This run uses the IHP SG13G2 PDK with a modified .lib file. The gates' delay, capacitance and power values were changed, so the results differ from those of the original IHP SG13G2. The other PDK files (.lef, .gds, wire RC) are unchanged.

[src/rtl/bist_pkg.sv]
// Shared constants for the BIST session controller: state encoding, default
// datapath sizing and the default golden signature.
package bist_pkg;

    localparam int SIG_W_DEF    = 4;
    localparam int N_CYCLES_DEF = 31;
    localparam int CNT_W_DEF    = 5;

    localparam logic [SIG_W_DEF-1:0] GOLDEN_DEF = 4'b0000;

    localparam logic [2:0] ST_IDLE    = 3'd0;
    localparam logic [2:0] ST_CLEAR   = 3'd1;
    localparam logic [2:0] ST_RUN     = 3'd2;
    localparam logic [2:0] ST_CAPTURE = 3'd3;
    localparam logic [2:0] ST_DONE    = 3'd4;

    typedef enum logic [2:0] {
        IDLE    = ST_IDLE,
        CLEAR   = ST_CLEAR,
        RUN     = ST_RUN,
        CAPTURE = ST_CAPTURE,
        DONE    = ST_DONE
    } bist_state_e;

endpackage

[src/rtl/bist_cycle_cnt.sv]
// Run-length counter for a BIST session: clear, enable, and a terminal-count
// flag raised while the count equals N_CYCLES-1.
module bist_cycle_cnt #(
    parameter int CNT_W    = 5,
    parameter int N_CYCLES = 31
) (
    input  logic clk,
    input  logic rst_b,
    input  logic i_clr,
    input  logic i_en,
    output logic o_tc
);

    logic [CNT_W-1:0] r_cnt;

    always_ff @(posedge clk or negedge rst_b) begin
        if (!rst_b) begin
            r_cnt <= '0;
        end else if (i_clr) begin
            r_cnt <= '0;
        end else if (i_en) begin
            r_cnt <= r_cnt + 1'b1;
        end
    end

    assign o_tc = (r_cnt == CNT_W'(N_CYCLES - 1));

endmodule

[src/rtl/bist_ctrl.sv]
// BIST session controller: clears and runs the LFSR/CUT/SISR datapath for
// N_CYCLES clocks, captures the signature and compares it with GOLDEN.
// Optional sticky failure flag: define BIST_CTRL_STICKY_FAIL_EN.
module bist_ctrl
    import bist_pkg::*;
#(
    parameter int               SIG_W    = SIG_W_DEF,
    parameter int               N_CYCLES = N_CYCLES_DEF,
    parameter int               CNT_W    = CNT_W_DEF,
    parameter logic [SIG_W-1:0] GOLDEN   = GOLDEN_DEF
) (
    input  logic             clk,
    input  logic             rst_b,
    input  logic             start,
    input  logic [SIG_W-1:0] sig,
    output logic             bist_rst_b,
    output logic             busy,
    output logic             done,
    output logic             pass,
    output logic [SIG_W-1:0] sig_cap,
`ifdef BIST_CTRL_STICKY_FAIL_EN
    output logic             fail_sticky,
`endif
    output logic [2:0]       dbg_state
);

    bist_state_e      r_state;
    bist_state_e      w_next;
    logic             r_bist_rst_b, w_bist_rst_b;
    logic             r_busy,       w_busy;
    logic             r_done,       w_done;
    logic             r_pass,       w_pass;
    logic [SIG_W-1:0] r_sig_cap,    w_sig_cap;
    logic             w_cnt_clr;
    logic             w_cnt_en;
    logic             w_tc;
    logic             w_capture;

    bist_cycle_cnt #(
        .CNT_W    (CNT_W),
        .N_CYCLES (N_CYCLES)
    ) u_cnt (
        .clk   (clk),
        .rst_b (rst_b),
        .i_clr (w_cnt_clr),
        .i_en  (w_cnt_en),
        .o_tc  (w_tc)
    );

    always_ff @(posedge clk or negedge rst_b) begin
        if (!rst_b) begin
            r_state      <= IDLE;
            r_bist_rst_b <= 1'b0;
            r_busy       <= 1'b0;
            r_done       <= 1'b0;
            r_pass       <= 1'b0;
            r_sig_cap    <= '0;
        end else begin
            r_state      <= w_next;
            r_bist_rst_b <= w_bist_rst_b;
            r_busy       <= w_busy;
            r_done       <= w_done;
            r_pass       <= w_pass;
            r_sig_cap    <= w_sig_cap;
        end
    end

    // Outputs are computed alongside the next state so every port is a flop.
    always_comb begin
        w_next       = r_state;
        w_bist_rst_b = r_bist_rst_b;
        w_busy       = r_busy;
        w_done       = r_done;
        w_pass       = r_pass;
        w_sig_cap    = r_sig_cap;
        w_cnt_clr    = 1'b1;
        w_cnt_en     = 1'b0;
        w_capture    = 1'b0;
        case (r_state)
            IDLE, DONE: begin
                if (start) begin
                    w_next       = CLEAR;
                    w_busy       = 1'b1;
                    w_done       = 1'b0;
                    w_pass       = 1'b0;
                    w_bist_rst_b = 1'b0;
                end
            end
            CLEAR: begin
                w_next       = RUN;
                w_bist_rst_b = 1'b1;
            end
            RUN: begin
                w_cnt_clr = 1'b0;
                w_cnt_en  = !w_tc;
                if (w_tc) begin
                    w_next = CAPTURE;
                end
            end
            CAPTURE: begin
                w_next       = DONE;
                w_capture    = 1'b1;
                w_sig_cap    = sig;
                w_pass       = (sig == GOLDEN);
                w_done       = 1'b1;
                w_busy       = 1'b0;
                w_bist_rst_b = 1'b0;
            end
            default: begin
                w_next = IDLE;
            end
        endcase
    end

`ifdef BIST_CTRL_STICKY_FAIL_EN
    logic r_fail_sticky;

    // Only rst_b clears this; later passing sessions leave it set.
    always_ff @(posedge clk or negedge rst_b) begin
        if (!rst_b) begin
            r_fail_sticky <= 1'b0;
        end else if (w_capture && (sig != GOLDEN)) begin
            r_fail_sticky <= 1'b1;
        end
    end

    assign fail_sticky = r_fail_sticky;
`endif

    assign bist_rst_b = r_bist_rst_b;
    assign busy       = r_busy;
    assign done       = r_done;
    assign pass       = r_pass;
    assign sig_cap    = r_sig_cap;
    assign dbg_state  = r_state;

endmodule

[config.mk]
export PLATFORM = ihp-sg13g2
export DESIGN_NAME = bist_ctrl
export DESIGN_NICKNAME = d
export VERILOG_FILES = /design/src/rtl/bist_pkg.sv /design/src/rtl/bist_cycle_cnt.sv /design/src/rtl/bist_ctrl.sv
export SDC_FILE = /design/constraint.sdc
export NUM_CORES = 1
export LEC_CHECK = 0
export BUFFER_PORTS_ARGS = -buffer_cell sg13g2_buf_2
export CAP_MARGIN = 20
export CORE_AREA = 18 18 81 84
export CTS_CLUSTER_SIZE = 7
export DETAILED_ROUTE_END_ITERATION = 10
export DIE_AREA = 0 0 99 102
export HOLD_SLACK_MARGIN = 0.12
export LIB_FILES = /design/modified/sg13g2_stdcell_typ_1p20V_25C.lib
export PLACE_DENSITY = 0.63
export SYNTH_ARGS = -nofsm -noshare
export SYNTH_HDL_FRONTEND = slang
export SYNTH_HIERARCHICAL = 1
export SYNTH_SLANG_ARGS = --single-unit
[constraint.sdc]
create_clock -name clk -period 2 [get_ports clk]
set_input_delay 0.4 -clock clk [delete_from_list [all_inputs] [get_ports clk]]
set_output_delay 0.4 -clock clk [all_outputs]
set_load 0.02 [all_outputs]
[ihp-sg13g2_excerpts/config.mk]
# From ihp-sg13g2/config.mk (excerpt)
# The design's config.mk overrides what is set with ?=.
export DONT_USE_CELLS += \
sg13g2_lgcp_1 \
sg13g2_sighold \
sg13g2_slgcp_1 \
sg13g2_dfrbp_2
export IO_PLACER_V ?= Metal2
export IO_PLACER_H ?= Metal3
export CORE_MARGIN ?= 17.5
export PLACE_DENSITY ?= 0.65
export MIN_ROUTING_LAYER    ?= Metal2
export MAX_ROUTING_LAYER    ?= Metal5
[ihp-sg13g2_excerpts/tech.lef]
# From ihp-sg13g2/lef/sg13g2_tech.lef (excerpt)
LAYER Metal1
  TYPE ROUTING ;
  DIRECTION HORIZONTAL ;
  PITCH 0.42 ;
  WIDTH 0.16 ;
END Metal1
LAYER Metal2
  TYPE ROUTING ;
  DIRECTION VERTICAL ;
  PITCH 0.48 ;
  WIDTH 0.20 ;
END Metal2
LAYER Metal3
  TYPE ROUTING ;
  DIRECTION HORIZONTAL ;
  PITCH 0.42 ;
  WIDTH 0.20 ;
END Metal3
LAYER Metal4
  TYPE ROUTING ;
  DIRECTION VERTICAL ;
  PITCH 0.48 ;
  WIDTH 0.20 ;
END Metal4
LAYER Metal5
  TYPE ROUTING ;
  DIRECTION HORIZONTAL ;
  PITCH 0.42 ;
  WIDTH 0.20 ;
END Metal5
# From ihp-sg13g2/lef/sg13g2_stdcell.lef (excerpt)
SITE CoreSite
  CLASS CORE ;
  SIZE 0.48 BY 3.78 ;
END CoreSite
[ihp-sg13g2_excerpts/setRC.tcl]
# From ihp-sg13g2/setRC.tcl (excerpt)
# Resistance in kohm and capacitance in pF, per um of wire. Final timing uses extracted values instead.
set_layer_rc -layer Metal2 -resistance 2.53519E-03 -capacitance 1.69121E-04
set_layer_rc -layer Metal3 -resistance 1.54329E-03 -capacitance 1.82832E-04
set_layer_rc -layer Metal4 -resistance 6.31424E-04 -capacitance 1.66454E-04
set_layer_rc -layer Metal5 -resistance 6.84051E-04 -capacitance 8.57431E-05
set_wire_rc -signal -resistance 2.07259E-03 -capacitance 1.73072E-04
set_wire_rc -clock -resistance 2.48603E-03 -capacitance 1.44812E-04
[ihp-sg13g2_excerpts/modified/cells.lib]
/* modified .lib (not the original values) */
/* An excerpt, not the whole library; the values are the modified ones that the flow read. It holds,
   for a selection of cell families, the type with the most total area after synthesis of run 1.
   Some cells of the worst setup path after synthesis of run 1 are included. Delay tables are given
   for some arcs of that path, cut to the rows and columns near its slews and loads. Of an arc's
   conditions, only those that set its delay on the path are kept. Further tables are examples, with
   their first few index points only. Other cells, attributes and tables are omitted. */
/* /design/modified/sg13g2_stdcell_typ_1p20V_25C.lib (modified) */
library (sg13g2_stdcell_typ_1p20V_25C) {
  delay_model : table_lookup;
  capacitive_load_unit (1,pf);
  leakage_power_unit : "1pW";
  time_unit : "1ns";
  voltage_unit : "1V";
  input_threshold_pct_fall : 50;
  input_threshold_pct_rise : 50;
  nom_voltage : 1.2;
  output_threshold_pct_fall : 50;
  output_threshold_pct_rise : 50;
  slew_lower_threshold_pct_fall : 20;
  slew_lower_threshold_pct_rise : 20;
  slew_upper_threshold_pct_fall : 80;
  slew_upper_threshold_pct_rise : 80;
  power_lut_template (POWER_7x7ds1) {
    variable_1 : input_transition_time;
    variable_2 : total_output_net_capacitance;
  }
  lu_table_template (TIMING_DELAY_7x7ds1) {
    variable_1 : input_net_transition;
    variable_2 : total_output_net_capacitance;
  }
  power_lut_template (passive_POWER_7x1ds1) {
    variable_1 : input_transition_time;
  }
  cell (sg13g2_a21oi_1) {
    area : 9.072;
    cell_leakage_power : 140.807;
    pin (Y) {
      direction : "output";
      function : "!((A1*A2)+B1)";
      max_capacitance : 0.3;
      timing () {
        related_pin : "A1";
        timing_sense : negative_unate;
        timing_type : combinational;
        cell_rise (TIMING_DELAY_7x7ds1) {
          index_1 ("0.0186, 0.0966, 0.174");
          index_2 ("0.001, 0.0234");
          values ( \
            "0.0272079, 0.103648", \
            "0.0421357, 0.122474", \
            "0.0503072, 0.138302" \
          );
        }
      }
    }
    pin (A1) {
      direction : "input";
      capacitance : 0.00235086;
    }
    pin (A2) {
      direction : "input";
      capacitance : 0.0023786;
    }
    pin (B1) {
      direction : "input";
      capacitance : 0.00224507;
    }
  }
  cell (sg13g2_buf_4) {
    area : 14.5152;
    cell_leakage_power : 428.44;
    pin (X) {
      direction : "output";
      function : "A";
      max_capacitance : 1.2;
      timing () {
        related_pin : "A";
        timing_sense : positive_unate;
        timing_type : combinational;
        cell_rise (TIMING_DELAY_7x7ds1) {
          index_1 ("0.0186, 0.0966");
          index_2 ("0.001, 0.0936");
          values ( \
            "0.0573988, 0.118642", \
            "0.0911752, 0.153377" \
          );
        }
      }
    }
    pin (A) {
      direction : "input";
      capacitance : 0.00392428;
    }
  }
  cell (sg13g2_dfrbpq_1) {
    area : 48.9888;
    cell_leakage_power : 755.564;
    pin (Q) {
      direction : "output";
      function : "IQ";
      max_capacitance : 0.3;
      timing () {
        related_pin : "CLK";
        timing_sense : non_unate;
        timing_type : rising_edge;
        cell_rise (TIMING_DELAY_7x7ds1) {
          index_1 ("0.0186, 0.0966");
          index_2 ("0.039, 0.0648, 0.108");
          values ( \
            "0.22779, 0.289598, 0.392404", \
            "0.260695, 0.322196, 0.42507" \
          );
        }
      }
    }
    pin (CLK) {
      direction : "input";
      capacitance : 0.00282507;
      internal_power () {
        rise_power (passive_POWER_7x1ds1) {
          index_1 ("0.0186, 0.0966, 0.174");
          values ( \
            "0.00961072, 0.00927463, 0.0092976" \
          );
        }
      }
    }
    pin (D) {
      direction : "input";
      capacitance : 0.00144801;
    }
    pin (RESET_B) {
      direction : "input";
      capacitance : 0.00518839;
    }
    ff (IQ,IQN) {
      clear : "RESET_B'";
      clocked_on : "CLK";
      next_state : "D";
    }
  }
  cell (sg13g2_inv_1) {
    area : 5.4432;
    cell_leakage_power : 133.567;
    pin (Y) {
      direction : "output";
      function : "!(A)";
      max_capacitance : 0.3;
      timing () {
        related_pin : "A";
        timing_sense : negative_unate;
        timing_type : combinational;
        cell_rise (TIMING_DELAY_7x7ds1) {
          index_1 ("0.0186, 0.0966, 0.174");
          index_2 ("0.001, 0.0234");
          values ( \
            "0.0211816, 0.0874438", \
            "0.0410284, 0.1312", \
            "0.0509431, 0.165861" \
          );
        }
      }
    }
    pin (A) {
      direction : "input";
      capacitance : 0.0029248;
    }
  }
  cell (sg13g2_mux2_1) {
    area : 18.144;
    cell_leakage_power : 453.264;
    pin (X) {
      direction : "output";
      function : "(!S*A0)+(S*A1)";
      max_capacitance : 0.3;
      timing () {
        related_pin : "A0";
        timing_sense : positive_unate;
        timing_type : combinational;
        cell_rise (TIMING_DELAY_7x7ds1) {
          index_1 ("0.0186, 0.0966, 0.174");
          index_2 ("0.001, 0.0234");
          values ( \
            "0.0489904, 0.092782", \
            "0.0710123, 0.11501", \
            "0.0859981, 0.13055" \
          );
        }
      }
      internal_power () {
        related_pin : "S";
        rise_power (POWER_7x7ds1) {
          index_1 ("0.0186, 0.0966, 0.174");
          index_2 ("0.001, 0.0234, 0.039");
          values ( \
            "0.0117998, 0.0122946, 0.0123303", \
            "0.0116811, 0.0121507, 0.0122267", \
            "0.0116405, 0.0120181, 0.0120982" \
          );
        }
      }
    }
    pin (A0) {
      direction : "input";
      capacitance : 0.00311422;
    }
    pin (A1) {
      direction : "input";
      capacitance : 0.00323076;
    }
    pin (S) {
      direction : "input";
      capacitance : 0.00565635;
    }
  }
  cell (sg13g2_nand2b_1) {
    area : 9.072;
    cell_leakage_power : 165.917;
    pin (Y) {
      direction : "output";
      function : "!(!A_N*B)";
      max_capacitance : 0.3;
    }
    pin (A_N) {
      direction : "input";
      capacitance : 0.00215249;
    }
    pin (B) {
      direction : "input";
      capacitance : 0.00290436;
    }
  }
  cell (sg13g2_nand4_1) {
    area : 10.8864;
    pin (Y) {
      direction : "output";
      function : "!(A*B*C*D)";
      max_capacitance : 0.3;
      timing () {
        related_pin : "D";
        timing_sense : negative_unate;
        timing_type : combinational;
        cell_fall (TIMING_DELAY_7x7ds1) {
          index_1 ("0.0966, 0.174");
          index_2 ("0.001, 0.0234");
          values ( \
            "0.0620126, 0.165291", \
            "0.072105, 0.178659" \
          );
        }
      }
    }
    pin (A) {
      direction : "input";
      capacitance : 0.00275619;
    }
    pin (B) {
      direction : "input";
      capacitance : 0.00288993;
    }
    pin (C) {
      direction : "input";
      capacitance : 0.00290791;
    }
    pin (D) {
      direction : "input";
      capacitance : 0.00287937;
    }
  }
  cell (sg13g2_nor2_1) {
    area : 7.2576;
    cell_leakage_power : 142.628;
    pin (Y) {
      direction : "output";
      function : "!(A+B)";
      max_capacitance : 0.3;
      timing () {
        related_pin : "B";
        timing_sense : negative_unate;
        timing_type : combinational;
        cell_rise (TIMING_DELAY_7x7ds1) {
          index_1 ("0.0186, 0.0966");
          index_2 ("0.001, 0.0234, 0.039");
          values ( \
            "0.0347348, 0.164526, 0.252817", \
            "0.0571519, 0.199124, 0.287513" \
          );
        }
      }
      internal_power () {
        related_pin : "B";
        rise_power (POWER_7x7ds1) {
          index_1 ("0.0186, 0.0966, 0.174");
          index_2 ("0.001, 0.0234, 0.039");
          values ( \
            "0.00163174, 0.00193694, 0.00193878", \
            "0.00157081, 0.00175191, 0.00177786", \
            "0.00168337, 0.00173576, 0.00174966" \
          );
        }
      }
    }
    pin (A) {
      direction : "input";
      capacitance : 0.00273661;
    }
    pin (B) {
      direction : "input";
      capacitance : 0.00262715;
    }
  }
  cell (sg13g2_nor2_2) {
    area : 10.8864;
    pin (Y) {
      direction : "output";
      function : "!(A+B)";
      max_capacitance : 0.3;
      timing () {
        related_pin : "B";
        timing_sense : negative_unate;
        timing_type : combinational;
        cell_rise (TIMING_DELAY_7x7ds1) {
          index_1 ("0.0186, 0.0966");
          index_2 ("0.001, 0.0234");
          values ( \
            "0.0304397, 0.0973309", \
            "0.0505532, 0.130577" \
          );
        }
      }
    }
    pin (A) {
      direction : "input";
      capacitance : 0.00522299;
    }
    pin (B) {
      direction : "input";
      capacitance : 0.00504389;
    }
  }
  cell (sg13g2_o21ai_1) {
    area : 9.072;
    cell_leakage_power : 225.419;
    pin (Y) {
      direction : "output";
      function : "!((A1+A2)*B1)";
      max_capacitance : 0.3;
      timing () {
        related_pin : "A1";
        timing_sense : negative_unate;
        timing_type : combinational;
        cell_rise (TIMING_DELAY_7x7ds1) {
          index_1 ("0.0186, 0.0966");
          index_2 ("0.001, 0.0234, 0.039");
          values ( \
            "0.0634994, 0.212446, 0.314435", \
            "0.0905809, 0.24323, 0.345488" \
          );
        }
      }
    }
    pin (A1) {
      direction : "input";
      capacitance : 0.00269724;
    }
    pin (A2) {
      direction : "input";
      capacitance : 0.00267248;
    }
    pin (B1) {
      direction : "input";
      capacitance : 0.0025677;
    }
  }
  cell (sg13g2_or3_1) {
    area : 12.7008;
    cell_leakage_power : 284.081;
    pin (X) {
      direction : "output";
      function : "(A+B+C)";
      max_capacitance : 0.3;
      timing () {
        related_pin : "A";
        timing_sense : positive_unate;
        timing_type : combinational;
        cell_rise (TIMING_DELAY_7x7ds1) {
          index_1 ("0.0186, 0.0966, 0.174");
          index_2 ("0.001, 0.0234");
          values ( \
            "0.0477717, 0.0978258", \
            "0.0780271, 0.128373", \
            "0.0985969, 0.149751" \
          );
        }
      }
    }
    pin (A) {
      direction : "input";
      capacitance : 0.00217915;
    }
    pin (B) {
      direction : "input";
      capacitance : 0.00212321;
    }
    pin (C) {
      direction : "input";
      capacitance : 0.00201859;
    }
  }
  cell (sg13g2_xor2_1) {
    area : 14.5152;
    cell_leakage_power : 328.974;
    pin (X) {
      direction : "output";
      function : "(A^B)";
      max_capacitance : 0.3;
      timing () {
        related_pin : "B";
        timing_sense : positive_unate;
        timing_type : combinational;
        when : "!A";
        cell_fall (TIMING_DELAY_7x7ds1) {
          index_1 ("0.0186, 0.0966, 0.174");
          index_2 ("0.001, 0.0234");
          values ( \
            "0.0736777, 0.129107", \
            "0.102082, 0.158826", \
            "0.121424, 0.179596" \
          );
        }
      }
    }
    pin (A) {
      direction : "input";
      capacitance : 0.00591763;
    }
    pin (B) {
      direction : "input";
      capacitance : 0.00528968;
    }
  }
}
# results with the modified .lib
# Word level (Yosys, flattened, before mapping)
# Index checks and enable logic that the tools add are counted.
op_classes:
  n_mux: 12
  n_addsub: 1
  n_reduce_logical: 9
  eq_ne: 8
ops:
  columns: ["cell", "count"]
  rows:
  - ["one-hot mux 3 bit (4 select lines)", 1]
  - ["two-way mux 5 bit", 2]
  - ["== test 3 x 2 -> 1 bit, second input constant", 2]
  - ["two-way mux 3 bit", 2]
  - ["one-hot mux 1 bit (2 select lines)", 3]
  - ["AND reduction 2 bit", 3]
  - ["adder 5 x 1 -> 5 bit, second input constant", 1]
  - ["== test 5 bit, second input constant", 1]
  - ["zero test 4 bit", 1]
  - ["inequality test 2 bit, second input constant", 2]
  - ["== test 3 x 1 -> 1 bit, second input constant", 1]
  - ["== test 3 bit, second input constant", 1]
  - ["zero test 3 bit", 1]
  - ["two-way mux 1 bit", 3]
  - ["one-hot mux 1 bit (3 select lines)", 1]
  - ["nonzero test 3 bit", 1]
  - ["inequality test 2 x 1 -> 1 bit, second input constant", 1]
  - ["nonzero test 2 bit", 1]
  - ["OR reduction 2 bit", 1]
  - ["zero test 1 bit", 1]
totals:
  elab_cells: 37
  register_bits: 16
  in_bits: 7
  out_inout_bits: 11

# Logic depth before layout (Yosys ltp)
# Gate-level depths: netlist of run 1.
depth:
  word_depth: 5
  ltp_mapped: 6
  ltp_nobuf: 6

# Cells and area by module
# Netlist of run 1, hierarchy kept.
modules_own_cells:
  columns: ["module", "cells_per_inst", "seq_area_each_um2", "instances", "area_each_um2"]
  rows:
  - ["bist_ctrl", 44, 538.9, 1, 896.3]
  - ["bist_cycle_cnt", 22, 244.9, 1, 417.3]

# Least setup slack after synthesis of run 1
# No wires, ideal clock.
synth_path:
  path_type: "register to register"
  from: "register r_state[1], in the netlist dbg_state[1]"
  to: "register u_cnt.r_cnt[3]"
  t_required_ps: 1898
  path_buffers: 0
  t_arrival_ps: 811
  setup_ps: 102
  synth_period_minus_slack_ps: 913
  stages_incl_launch_ff: 7
  path_slack_ps: 1087
  path_cell_list: "dfrbpq_1 -> nor2b_1 -> nand2b_1 -> nor2_1 -> nand4_1 -> xor2_1 -> nor2_2"
synth_via:
  elab_chain_len: 3
  word_cells_on_any_way: 4
  classes_between: "2 x eq/ne; 2 x mux"
synth_lines:
  columns: ["element", "line", "source"]
  rows:
  - ["start, declared", "bist_ctrl.sv:27", "bist_state_e r_state;"]
  - ["start signal, assigned", "bist_ctrl.sv:59", "r_state <= w_next;"]
  - ["== test 3 x 2 -> 1 bit", "bist_ctrl.sv:79", "case (r_state)"]
  - ["two-way mux 1 bit", "bist_ctrl.sv:79", null]
  - ["via w_cnt_en", "bist_ctrl.sv:35", "logic w_cnt_en;"]
  - ["inequality test 2 x 1 -> 1 bit (no line)", null, null]
  - ["end signal, assigned", "bist_cycle_cnt.sv:22", "r_cnt <= r_cnt + 1'b1;"]
  - ["end, declared", "bist_cycle_cnt.sv:14", "logic [CNT_W-1:0] r_cnt;"]
# The timed path passes the listed nets, and every way through them passes these cells.
# A chain may end at the register's enable or synchronous reset.

# Worst setup path in the final report of run 1
layout_path:
  from: "register r_state[1], in the netlist dbg_state[1]"
  to: "output port dbg_state[1]"
layout_rtl:
  columns: ["element", "line", "source"]
  rows:
  - ["end, declared", "bist_ctrl.sv:24", "output logic [2:0] dbg_state"]
# No word-level cell between the ends.

# The excerpt's cells in the synthesized netlist of run 1
synth_cells_by_type:
  columns: ["lib_cell", "count", "area_um2"]
  rows:
  - ["dfrbpq_1", 16, 783.8]
  - ["mux2_1", 4, 72.6]
  - ["nor2_1", 10, 72.6]
  - ["a21oi_1", 5, 45.4]
  - ["nand2b_1", 5, 45.4]
  - ["xor2_1", 3, 43.5]
  - ["o21ai_1", 3, 27.2]
  - ["buf_4", 1, 14.5]
  - ["or3_1", 1, 12.7]
  - ["inv_1", 2, 10.9]
  - ["nand4_1", 1, 10.9]
  - ["nor2_2", 1, 10.9]
  - ["other types (10)", 14, 163.3]
  - ["total", 66, 1313.6]

# Cell delays on the worst setup path before layout of run 1
# No wires, ideal clock.
synth_launch:
  path_type: "register to register"
  launch_clk_at_ns: 0.0000
synth_arcs:
  columns: ["lib_cell", "arc", "edges", "input_transition_ns", "fanout", "load_pF", "cell_delay_ns"]
  rows:
  - ["dfrbpq_1", "CLK to Q", "rise to rise", 0.0000, 9, 0.0431, 0.2298]
  - ["nor2b_1", "B_N to Y", "rise to rise", 0.1565, 2, 0.0060, 0.1484]
  - ["nand2b_1", "B to Y", "rise to fall", 0.0797, 6, 0.0183, 0.0778]
  - ["nor2_1", "B to Y", "fall to rise", 0.0682, 4, 0.0142, 0.1301]
  - ["nand4_1", "D to Y", "rise to fall", 0.1358, 1, 0.0052, 0.0868]
  - ["xor2_1", "B to X", "fall to fall", 0.0571, 1, 0.0049, 0.0975]
  - ["nor2_2", "B to Y", "fall to rise", 0.0506, 1, 0.0014, 0.0401]
synth_capture:
  t_arrival_ns: 0.8106
  t_required_ns: 1.8977
  path_slack_ns: 1.0872

# results with the modified .lib
==> impl_metrics.csv, run 1 <==
group,metric,value,unit
status,status,"completed",
timing,final-hold-violation-count,0,
floorplanning,die_area,10100,um^2
setup_path,cp_slowest_stage_delay,150,ps
route,wl_metal4,16,um
route,drc,0,
timing,tightest_slew,197,ps
clock_tree,cts_setup_buffers,0,
global_routing,grt_pass1_wl,3.36,mm
timing,min_period_over_period,0.463,
cells_and_area,final_nets,100,
yosys,avgSynthCellArea,19.9,um^2
placed_design,numPortBuffers,17,
setup_path,arrival,530,ps
yosys,yosysSeqAreaShare,0.597,
clock_tree,cts_resized,0,
global_routing,antenna_found_initial,0,
setup_path,cp_slowest_cell,"dfrbpq_1",
floorplanning,chipWidth,99,um
setup_path,cp-start-kind,"flip-flop",
cells_and_area,drive_above_1_share,0.286,
clock_tree,clk_latency,140,ps
floorplanning,n_tap_cell,0,
setup_path,critPathTopFamily,"buffers and inverters",
route,drtIter0Drc,33,
timing,max_slew_margin,0.922,
setup_path,critPathKind,"flip-flop to primary output",
yosys,yosysWarnings,4,
setup_path,path_max_fanout,8,
route,ant_nets,0,
clock_tree,cts_tree,"built",
route,vias,509,
setup_path,worst-path-stages,2,
setup_path,crit_path_end_kind,"primary output",
setup_path,critPathRequiredTime,1600,ps
cells_and_area,n_antenna_cell,0,
route,wirelength,2.09,mm
timing,rsz0062_at_grt,"false",
route,vias_per_cell,5.59,
route,routed.top_layer,"Metal4",
cells_and_area,syn_to_final_growth,16.3,%
placed_design,gp_congestion,0.525,
timing,fin_skew,2.66,ps
floorplanning,ioPinCount,18,
global_routing,grt_pass1_vias,545,
route,route.metal3.wl,920,um
timing,setup_tns,0,ps
cells_and_area,instances_no_fill,91,
power_and_ir_drop,ir_drop,4470,uV
route,wl_metal2,1.16,mm
timing,drv_fanout,0,
clock_tree,path_clk_slew,40,ps
timing,max_freq,1080,MHz
clock_tree,cts.path.max_buffers,2,
worst_hold_path,hold_depth,1,
setup_path,path_cells,"buf_1 > buf_2",
floorplanning,core,4010,um^2
setup_path,rr_worst_depth,6,
timing,fin_crit,926,ps
clock_tree,clockRootBuffer,"buf_2",
clock_tree,cts_buffers,5,
yosys,synth_area,1310,um^2
floorplanning,start_util,0.328,
timing,drv_slew,0,
floorplanning,fp.dieH,102,um
global_routing,grt_overflow,0,
yosys,syn-num-nets,73,
placed_design,placed_cells_incl_taps,86,
placed_design,hpwlAfterDp,1.73,mm
route,dr.pass1.iters,2,
clock_tree,cts_max_level,2,
floorplanning,num_rows,17,
clock_tree,hold_buffers,0,
clock_tree,clock_sinks,16,
power_and_ir_drop,p_leak,302,nW
global_routing,grt_start_max_net_pins,9,
power_and_ir_drop,p_per_area,668,nW/um^2
route,wl_per_cell,23.0,um
setup_path,critPathBufInv,2,
run,maxCapViolCount,0,
yosys,synth_cell_types,22,
yosys,synth-seq-cells,16,
yosys,netlist_instances,66,
global_routing,track_usage,0.0322,
worst_hold_path,min_path_type,"flip-flop to flip-flop",
timing,finalSetupViolations,0,
flip-flops by register name (all words and copies together), names as in the netlist:
signal	flops
bist_rst_b	1
busy	1
dbg_state	3
done	1
pass	1
sig_cap	4
u_cnt/r_cnt	5
layout make-up:
cell class,count,area (um^2)
Fill cell,267,2480
Sequential cell,16,784
Timing Repair Buffer,21,183
Multi-Input combinational cell,47,504
Clock buffer,5,45.4
Inverter,2,10.9
metrics by stage:
stage	util	total power [mW]	hold WS, ps	instance area (um^2)	worst slack (ps)
after global routing	0.381	1.08	268	1530	966
after detailed placement	0.370	0.908	240	1480	1060
after CTS	0.381	1.03	249	1530	1060
after global placement	0.370	0.902	239	1480	1070
after floorplan	-	0.764	227	1310	1090
final	0.381	1.02	246	1530	1070
final timing paths:
path,startpoint,endpoint,slack [ps]
max,dbg_state[1],dbg_state[1],1070
min,sig_cap[2],sig_cap[2],250
max reg2reg,dbg_state[2],u_cnt/r_cnt[3],1100
min reg2reg,sig_cap[2],sig_cap[2],250
max in group asynchronous,rst_b,u_cnt/r_cnt[3],1220
min in group asynchronous,rst_b,sig_cap[2],430
synth_stat cells:
cell type  number  share of area
buf_4           1          0.011
nor4_2          1          0.017
a21oi_1         5          0.035
o21ai_1         3          0.021
nor4_1          1         0.0083
nor3_1          1         0.0069
xor2_1          3          0.033
nand2_1         2          0.011
nor3_2          1          0.012
nand3_1         2          0.014
nor2_2          1         0.0083
nor2b_1         2          0.014
dfrbpq_1       16           0.60
inv_1           2         0.0083
nand2b_1        5          0.035
or3_1           1         0.0097
nor2b_2         1         0.0097
mux2_1          4          0.055
xnor2_1         2          0.022
nand4_1         1         0.0083
nor2_1         10          0.055
nand3b_1        1         0.0097
worst register-to-register path, stage by stage (launching register included):
cell,delay (ps)
dfrbpq_1,190
nor2b_1,100
nand2b_1,100
nor2_1,160
nand4_1,100
xor2_1,110
nor2_2,50
kinds of logic after synthesis:
family / count (synthesis) / share of synthesized area
flip-flops: 16 / 0.597
AND/OR/NAND/NOR: 30 / 0.218
AO/OA/AOI/OAI: 8 / 0.0552
XOR/XNOR: 5 / 0.0552
buffers and inverters: 3 / 0.0193
multiplexers: 4 / 0.0552
power by group:
| part | internal (mW) | switching [mW] |
|---|---|---|
| clock | 0.0641 | 0.0600 |
| sequential | 0.508 | 0.0484 |
| combinational | 0.166 | 0.174 |
| total | 0.738 | 0.283 |
layer usage:
| metal | track usage | vias to the layer above |
|---|---|---|
| Metal5 | 0 | - |
| Metal4 | 0 | 0 |
| Metal3 | 0.0557 | 4 |
| Metal2 | 0.0748 | 219 |
| Metal1 | - | 286 |
layout by cell type (no fill, tap or decap):
| master | n |
|---|---|
| nor3_1 | 1 |
| dfrbpq_1 | 16 |
| buf_2 | 22 |
| nand3_1 | 2 |
| a21oi_1 | 5 |
| nor2b_1 | 2 |
| nor4_1 | 1 |
| nor2b_2 | 1 |
| mux2_1 | 4 |
| o21ai_1 | 3 |
| nand3b_1 | 1 |
| nor3_2 | 1 |
| nand2b_1 | 5 |
| buf_1 | 4 |
| nand2_1 | 2 |
| nor2_1 | 10 |
| xor2_1 | 3 |
| xnor2_1 | 2 |
| nor2_2 | 1 |
| inv_1 | 2 |
| or3_1 | 1 |
| nor4_2 | 1 |
| nand4_1 | 1 |
(Power assumes the default switching activity.)
==> inputs of run 2 (changes only) <==
--- a/config.mk
+++ b/config.mk
@@ -13,7 +13,7 @@
 export DIE_AREA = 0 0 99 102
 export HOLD_SLACK_MARGIN = 0.12
 export LIB_FILES = /design/modified/sg13g2_stdcell_typ_1p20V_25C.lib
-export PLACE_DENSITY = 0.63
+export PLACE_DENSITY = 0.65
 export SYNTH_ARGS = -nofsm -noshare
 export SYNTH_HDL_FRONTEND = slang
 export SYNTH_HIERARCHICAL = 1
==> constraint.sdc (replaced) <==
create_clock -name clk -period 0.8 [get_ports clk]
set_input_delay 0.16 -clock clk [delete_from_list [all_inputs] [get_ports clk]]
set_output_delay 0.16 -clock clk [all_outputs]
set_load 0.02 [all_outputs]
# results with the modified .lib
==> run 2 against run 1 <==
  * Via count is 1.8% higher
  * Core utilization increased by 1.5 points
  * Sequential share of layout area shrank 1.8 points
  * Count of clock-buffer cells in the layout grew 3
  * Total power rose to 2.6 times the previous value
  * Non-clock buffer count grew 3
  * Wire length increased by 5.9%
  * Clock power rose to 3.2 times the previous value
  * Die area stayed put
  * Critical path depth up 4
  * Hold slack worse by 90 ps
  * Largest cell class unchanged
  * Highest routed layer unchanged
==> impl_metrics.csv, run 2 (synthesized netlist as in run 1, its figures left out) <==
group,metric,value,unit
status,status,"completed",
power_and_ir_drop,ir_drop,7330,uV
global_routing,grt_overflow,0,
global_routing,grt_start_max_net_pins,9,
power_and_ir_drop,p_per_area,1690,nW/um^2
global_routing,grt_pass1_wl,3.41,mm
cells_and_area,nFillCells,263,
placed_design,hpwlAfterDp,1.72,mm
clock_tree,path_clk_slew,40,ps
global_routing,track_usage,0.0345,
cells_and_area,instances_no_fill,97,
timing,fin_crit,740,ps
setup_path,cp_slowest_cell,"dfrbpq_1",
global_routing,antenna_found_initial,0,
power_and_ir_drop,p_seq_frac,0.517,
clock_tree,hold_buffers,0,
setup_path,critPathBufInv,0,
clock_tree,clk_latency,150,ps
clock_tree,clockRootBuffer,"buf_2",
power_and_ir_drop,p_int,1.93,mW
timing,finalWorstSetupSlack,59.8,ps
route,wirelength,2.22,mm
route,ant_nets,0,
cells_and_area,largest_register_ffs,5,
clock_tree,cts_tree,"built",
route,dr.pass1.iters,2,
timing,min_period_over_period,0.925,
timing,fin_skew,6.90,ps
power_and_ir_drop,clkPwrFrac,0.150,
worst_hold_path,min_path_type,"input pin to flip-flop",
timing,drv_slew,0,
floorplanning,core,4010,um^2
clock_tree,cts_buffers,5,
floorplanning,chipWidth,99,um
setup_path,cp_slowest_stage_delay,190,ps
floorplanning,n_tap_cell,0,
clock_tree,cts_max_level,2,
setup_path,critPathKind,"flip-flop to flip-flop",
route,wl_metal4,28,um
placed_design,placed_cells_incl_taps,89,
placed_design,postPlaceCellArea,1510,um^2
power_and_ir_drop,p_switching,0.741,mW
timing,tightest_slew,157,ps
setup_path,cp-start-kind,"flip-flop",
timing,max_slew_margin,0.937,
route,drtIter0Drc,18,
route,route.metal3.wl,1.08,mm
floorplanning,fp.dieH,102,um
placed_design,numPortBuffers,17,
setup_path,critPathRequiredTime,850,ps
setup_path,critPathTopFamily,"simple AND/OR/NAND/NOR gates",
run,maxCapViolCount,0,
cells_and_area,syn_to_final_growth,20.9,%
route,wl_metal2,1.11,mm
setup_path,arrival,790,ps
floorplanning,num_rows,17,
cells_and_area,regMostFlops,"u_cnt/r_cnt",
setup_path,path_cells,"nand3_1 > nor3_2 > nor2_2 > nand2_1 > xor2_1 > nor2_1",
timing,hold_ws,156,ps
cells_and_area,drive_above_1_share,0.309,
route,vias,518,
timing,final-hold-violation-count,0,
power_and_ir_drop,combPwrFrac,0.333,
global_routing,grt_pass1_vias,583,
timing,drv_fanout,0,
cells_and_area,final_util,0.396,
clock_tree,cts_setup_buffers,0,
route,vias_per_cell,5.34,
route,wl_per_cell,22.8,um
timing,finalSetupViolations,0,
floorplanning,start_util,0.328,
setup_path,path_max_fanout,4,
cells_and_area,layout_common_cells,"buf_2, dfrbpq_1, buf_1, nor2_1",
clock_tree,cts.path.max_buffers,2,
route,drc,0,
floorplanning,ioPinCount,18,
power_and_ir_drop,p_leak,296,nW
cells_and_area,final_common_cell,"buf_2",
placed_design,pre_cts_slack,19.3,ps
power_and_ir_drop,switching_share,0.277,
timing,rsz0062_at_grt,"false",
clock_tree,clock_sinks,16,
cells_and_area,n_antenna_cell,0,
timing,max_freq,1350,MHz
cells_and_area,final_nets,103,
floorplanning,die_area,10100,um^2
setup_path,crit_path_end_kind,"flip-flop",
timing,setup_tns,0,ps
power_and_ir_drop,power,2.68,mW
cells_and_area,final_area,1590,um^2
placed_design,gp_congestion,0.529,
run 2: cell count changes in the layout (fill, tap and decap cells not counted):
| cell | change |
|---|---|
| nor2_2 | +1 |
| nor2b_1 | -1 |
| nor3_2 | +1 |
| dfrbpq_2 | +1 |
| buf_1 | +6 |
| nor2_1 | -1 |
| nor2b_2 | +1 |
| nor3_1 | -1 |
| dfrbpq_1 | -1 |
run 2: worst register-to-register path, stage delays in order, from the launching register on:
cell and delay, ps:
dfrbpq_1 190, nand3_1 80, nor3_2 110, nor2_2 80
nand2_1 50, xor2_1 100, nor2_1 40
run 2: path summary, 6_finish.rpt:
path / slack, ps / cells past startpoint / to / from
worst min-delay path: 160 / 2 / sig_cap[3] / sig[3]
max in group asynchronous: 410 / 2 / u_cnt/r_cnt[3] / rst_b
worst min register to register: 250 / 1 / sig_cap[3] / sig_cap[3]
min in group asynchronous: 180 / 1 / sig_cap[1] / rst_b
worst max register to register: 60 / 6 / u_cnt/r_cnt[1] / u_cnt/r_cnt[1]
worst max-delay path: 60 / 6 / u_cnt/r_cnt[1] / u_cnt/r_cnt[1]
run 2: metal layers:
metal | part of all wire | vias to the layer above | GRT usage
Metal5 | 0 | - | 0
Metal4 | 0.013 | 0 | 0
Metal3 | 0.49 | 3 | 0.0632
Metal2 | 0.50 | 219 | 0.0757
Metal1 | - | 296 | -
run 2: power groups by stage:
stage / registers [mW] / clock network (mW) / logic (mW)
global route: 1.41 / 0.444 / 0.980
finish: 1.38 / 0.401 / 0.891
floorplan: 1.55 / 0 / 0.382
global placement: 1.39 / 0 / 0.896
detailed placement: 1.39 / 0 / 0.909
CTS: 1.39 / 0.413 / 0.911
run 2: what timing repair did:
item / 4_1_cts / 5_1_grt
hold endpoints to repair: 0 / 0
gates resized for setup: 0 / 1
setup endpoints to repair: 0 / 5
run 2: layout make-up:
class | instances | area, um^2 | area share
sequential | 16 | 786 | 0.495
clock buffer | 8 | 67.1 | 0.0423
timing repair buffer | 24 | 205 | 0.129
inverter | 2 | 10.9 | 0.00686
multi-input combinational | 47 | 519 | 0.327
==> inputs of run 3 (changes only) <==
--- a/config.mk
+++ b/config.mk
@@ -13,7 +13,8 @@
 export DIE_AREA = 0 0 99 102
 export HOLD_SLACK_MARGIN = 0.12
 export LIB_FILES = /design/modified/sg13g2_stdcell_typ_1p20V_25C.lib
-export PLACE_DENSITY = 0.65
+export PLACE_DENSITY = 0.63
+export REMOVE_ABC_BUFFERS = 1
 export SYNTH_ARGS = -nofsm -noshare
 export SYNTH_HDL_FRONTEND = slang
 export SYNTH_HIERARCHICAL = 1
==> constraint.sdc (replaced) <==
create_clock -name clk -period 0.9 [get_ports clk]
set_input_delay 0.18 -clock clk [delete_from_list [all_inputs] [get_ports clk]]
set_output_delay 0.18 -clock clk [all_outputs]
set_load 0.02 [all_outputs]
# results with the modified .lib
==> run 3 against run 2 <==
  * Design area is 2.9% lower
  * Die area unchanged
  * Sequential share of layout area rose by 1.3 points
  * Worst setup slack gained 32 ps
  * Total power shrank 14%
  * Critical path type unchanged
==> impl_metrics.csv, run 3 (synthesized netlist as in run 1, its figures left out) <==
group,metric,value,unit
status,status,"completed",
setup_path,crit_path_end_kind,"flip-flop",
cells_and_area,nFillCells,265,
setup_path,rr_startpoint,"dbg_state[2]",
cells_and_area,layout_common_cells,"buf_2, dfrbpq_1, nor2_1, buf_1",
cells_and_area,ff_latch_area,784,um^2
worst_hold_path,min-delay-start,"start",
clock_tree,path_clk_slew,40,ps
cells_and_area,final_common_cell,"buf_2",
cells_and_area,largest_register_ffs,5,
floorplanning,chipWidth,99,um
route,drtIter0Drc,27,
timing,fin_skew,4.75,ps
placed_design,hpwlAfterDp,1.63,mm
clock_tree,clk_latency,140,ps
cells_and_area,drive_above_1_share,0.280,
route,vias_per_cell,5.57,
setup_path,critPathKind,"flip-flop to flip-flop",
route,wirelength,2.06,mm
route,drc,0,
floorplanning,n_tap_cell,0,
timing,final-hold-violation-count,0,
setup_path,cp-start-kind,"flip-flop",
clock_tree,clockRootBuffer,"buf_2",
timing,max_slew_margin,0.923,
global_routing,grt_pass1_vias,556,
cells_and_area,syn_to_final_growth,17.4,%
timing,max_freq,1240,MHz
timing,tightest_slew,192,ps
timing,rsz0062_at_grt,"false",
clock_tree,clock_sinks,16,
placed_design,numPortBuffers,17,
timing,drv_fanout,0,
floorplanning,ioPinCount,18,
cells_and_area,final_nets,102,
clock_tree,cts_resized,0,
setup_path,critPathBufInv,0,
power_and_ir_drop,ir_drop,11100,uV
route,dr.pass1.iters,4,
global_routing,grt_pass1_wl,3.38,mm
global_routing,grt_overflow,0,
floorplanning,fp.dieH,102,um
worst_hold_path,min_path_type,"input pin to flip-flop",
floorplanning,start_util,0.328,
setup_path,cp_slowest_stage_delay,190,ps
power_and_ir_drop,p_per_area,1480,nW/um^2
clock_tree,cts_buffers,5,
timing,finalSetupViolations,0,
timing,setup_tns,0,ps
global_routing,gr-usage-metal2,0.0804,
timing,fin_crit,808,ps
setup_path,path_cells,"nor2b_1 > nand2b_1 > nor2_1 > nand4_1 > xor2_1 > nor2_2",
power_and_ir_drop,p_leak,300,nW
clock_tree,cts_tree,"built",
setup_path,cp_slowest_cell,"dfrbpq_1",
setup_path,startpoint,"dbg_state[2]",
floorplanning,die_area,10100,um^2
floorplanning,core,4010,um^2
clock_tree,cts.path.max_buffers,2,
timing,drv_slew,0,
cells_and_area,regMostFlops,"u_cnt/r_cnt",
cells_and_area,n_antenna_cell,0,
global_routing,grt_start_max_net_pins,9,
setup_path,critPathRequiredTime,940,ps
global_routing,track_usage,0.0319,
route,wl_per_cell,22.2,um
global_routing,metal3_usage,0.0502,
global_routing,antenna_found_initial,0,
setup_path,path_max_fanout,6,
timing,min_period_over_period,0.898,
route,vias,518,
global_routing,metal4_usage,0,
run,maxCapViolCount,0,
global_routing,grt-busiest-layer,"Metal2",
setup_path,arrival,850,ps
setup_path,critPathTopFamily,"simple AND/OR/NAND/NOR gates",
clock_tree,cts_setup_buffers,0,
cells_and_area,multi_input_area,504,um^2
floorplanning,num_rows,17,
clock_tree,cts_max_level,2,
route,ant_nets,0,
placed_design,gp_congestion,0.509,
clock_tree,hold_buffers,0,
timing,hold_ws,170,ps
[run 3: layout make-up]
cell class                 instances  area share
clock buffer                       5      0.0294
timing repair buffer              23       0.128
multi-input combinational         47       0.327
sequential                        16       0.508
inverter                           2     0.00706
[run 3: worst paths after layout]
path / to / slack [ps] / cells after the start
worst max-delay path: u_cnt/r_cnt[3] / 90 / 6
worst min-delay path: dbg_state[0] / 170 / 3
worst max register to register: u_cnt/r_cnt[3] / 90 / 6
worst min register to register: dbg_state[0] / 250 / 1
max in group asynchronous: u_cnt/r_cnt[2] / 450 / 2
min in group asynchronous: pass / 210 / 1
[run 3: per-stage QoR]
step / worst slack [ps] / power [mW] / instances / utilization / instance area (um^2)
final: 91.5 / 2.29 / 93 / 0.385 / 1540
after global routing: 9.49 / 2.44 / 93 / 0.385 / 1540
after CTS: 91.0 / 2.31 / 93 / 0.385 / 1540
after detailed placement: 102 / 2.02 / 88 / 0.373 / 1500
after global placement: 150 / 2.01 / 88 / 0.373 / 1500
after floorplan: -12.8 / 1.68 / 65 / - / 1300
[run 3: worst reg2reg max path: cells and delay by family, from the launching register on]
family	cells	stage delay, ps
simple gates	5	430
flops	1	190
xor+xnor	1	100
[run 3: power breakdown]
group	internal, mW	switching (mW)	total, mW
sequential	1.13	0.107	1.23
combinational	0.382	0.378	0.760
clock	0.143	0.149	0.293
total	1.65	0.634	2.29
[run 3: per-layer routing]
layer / vias up / routed length [um]
Metal5: - / 0
Metal1: 292 / -
Metal3: 4 / 902
Metal4: 0 / 8
Metal2: 222 / 1150
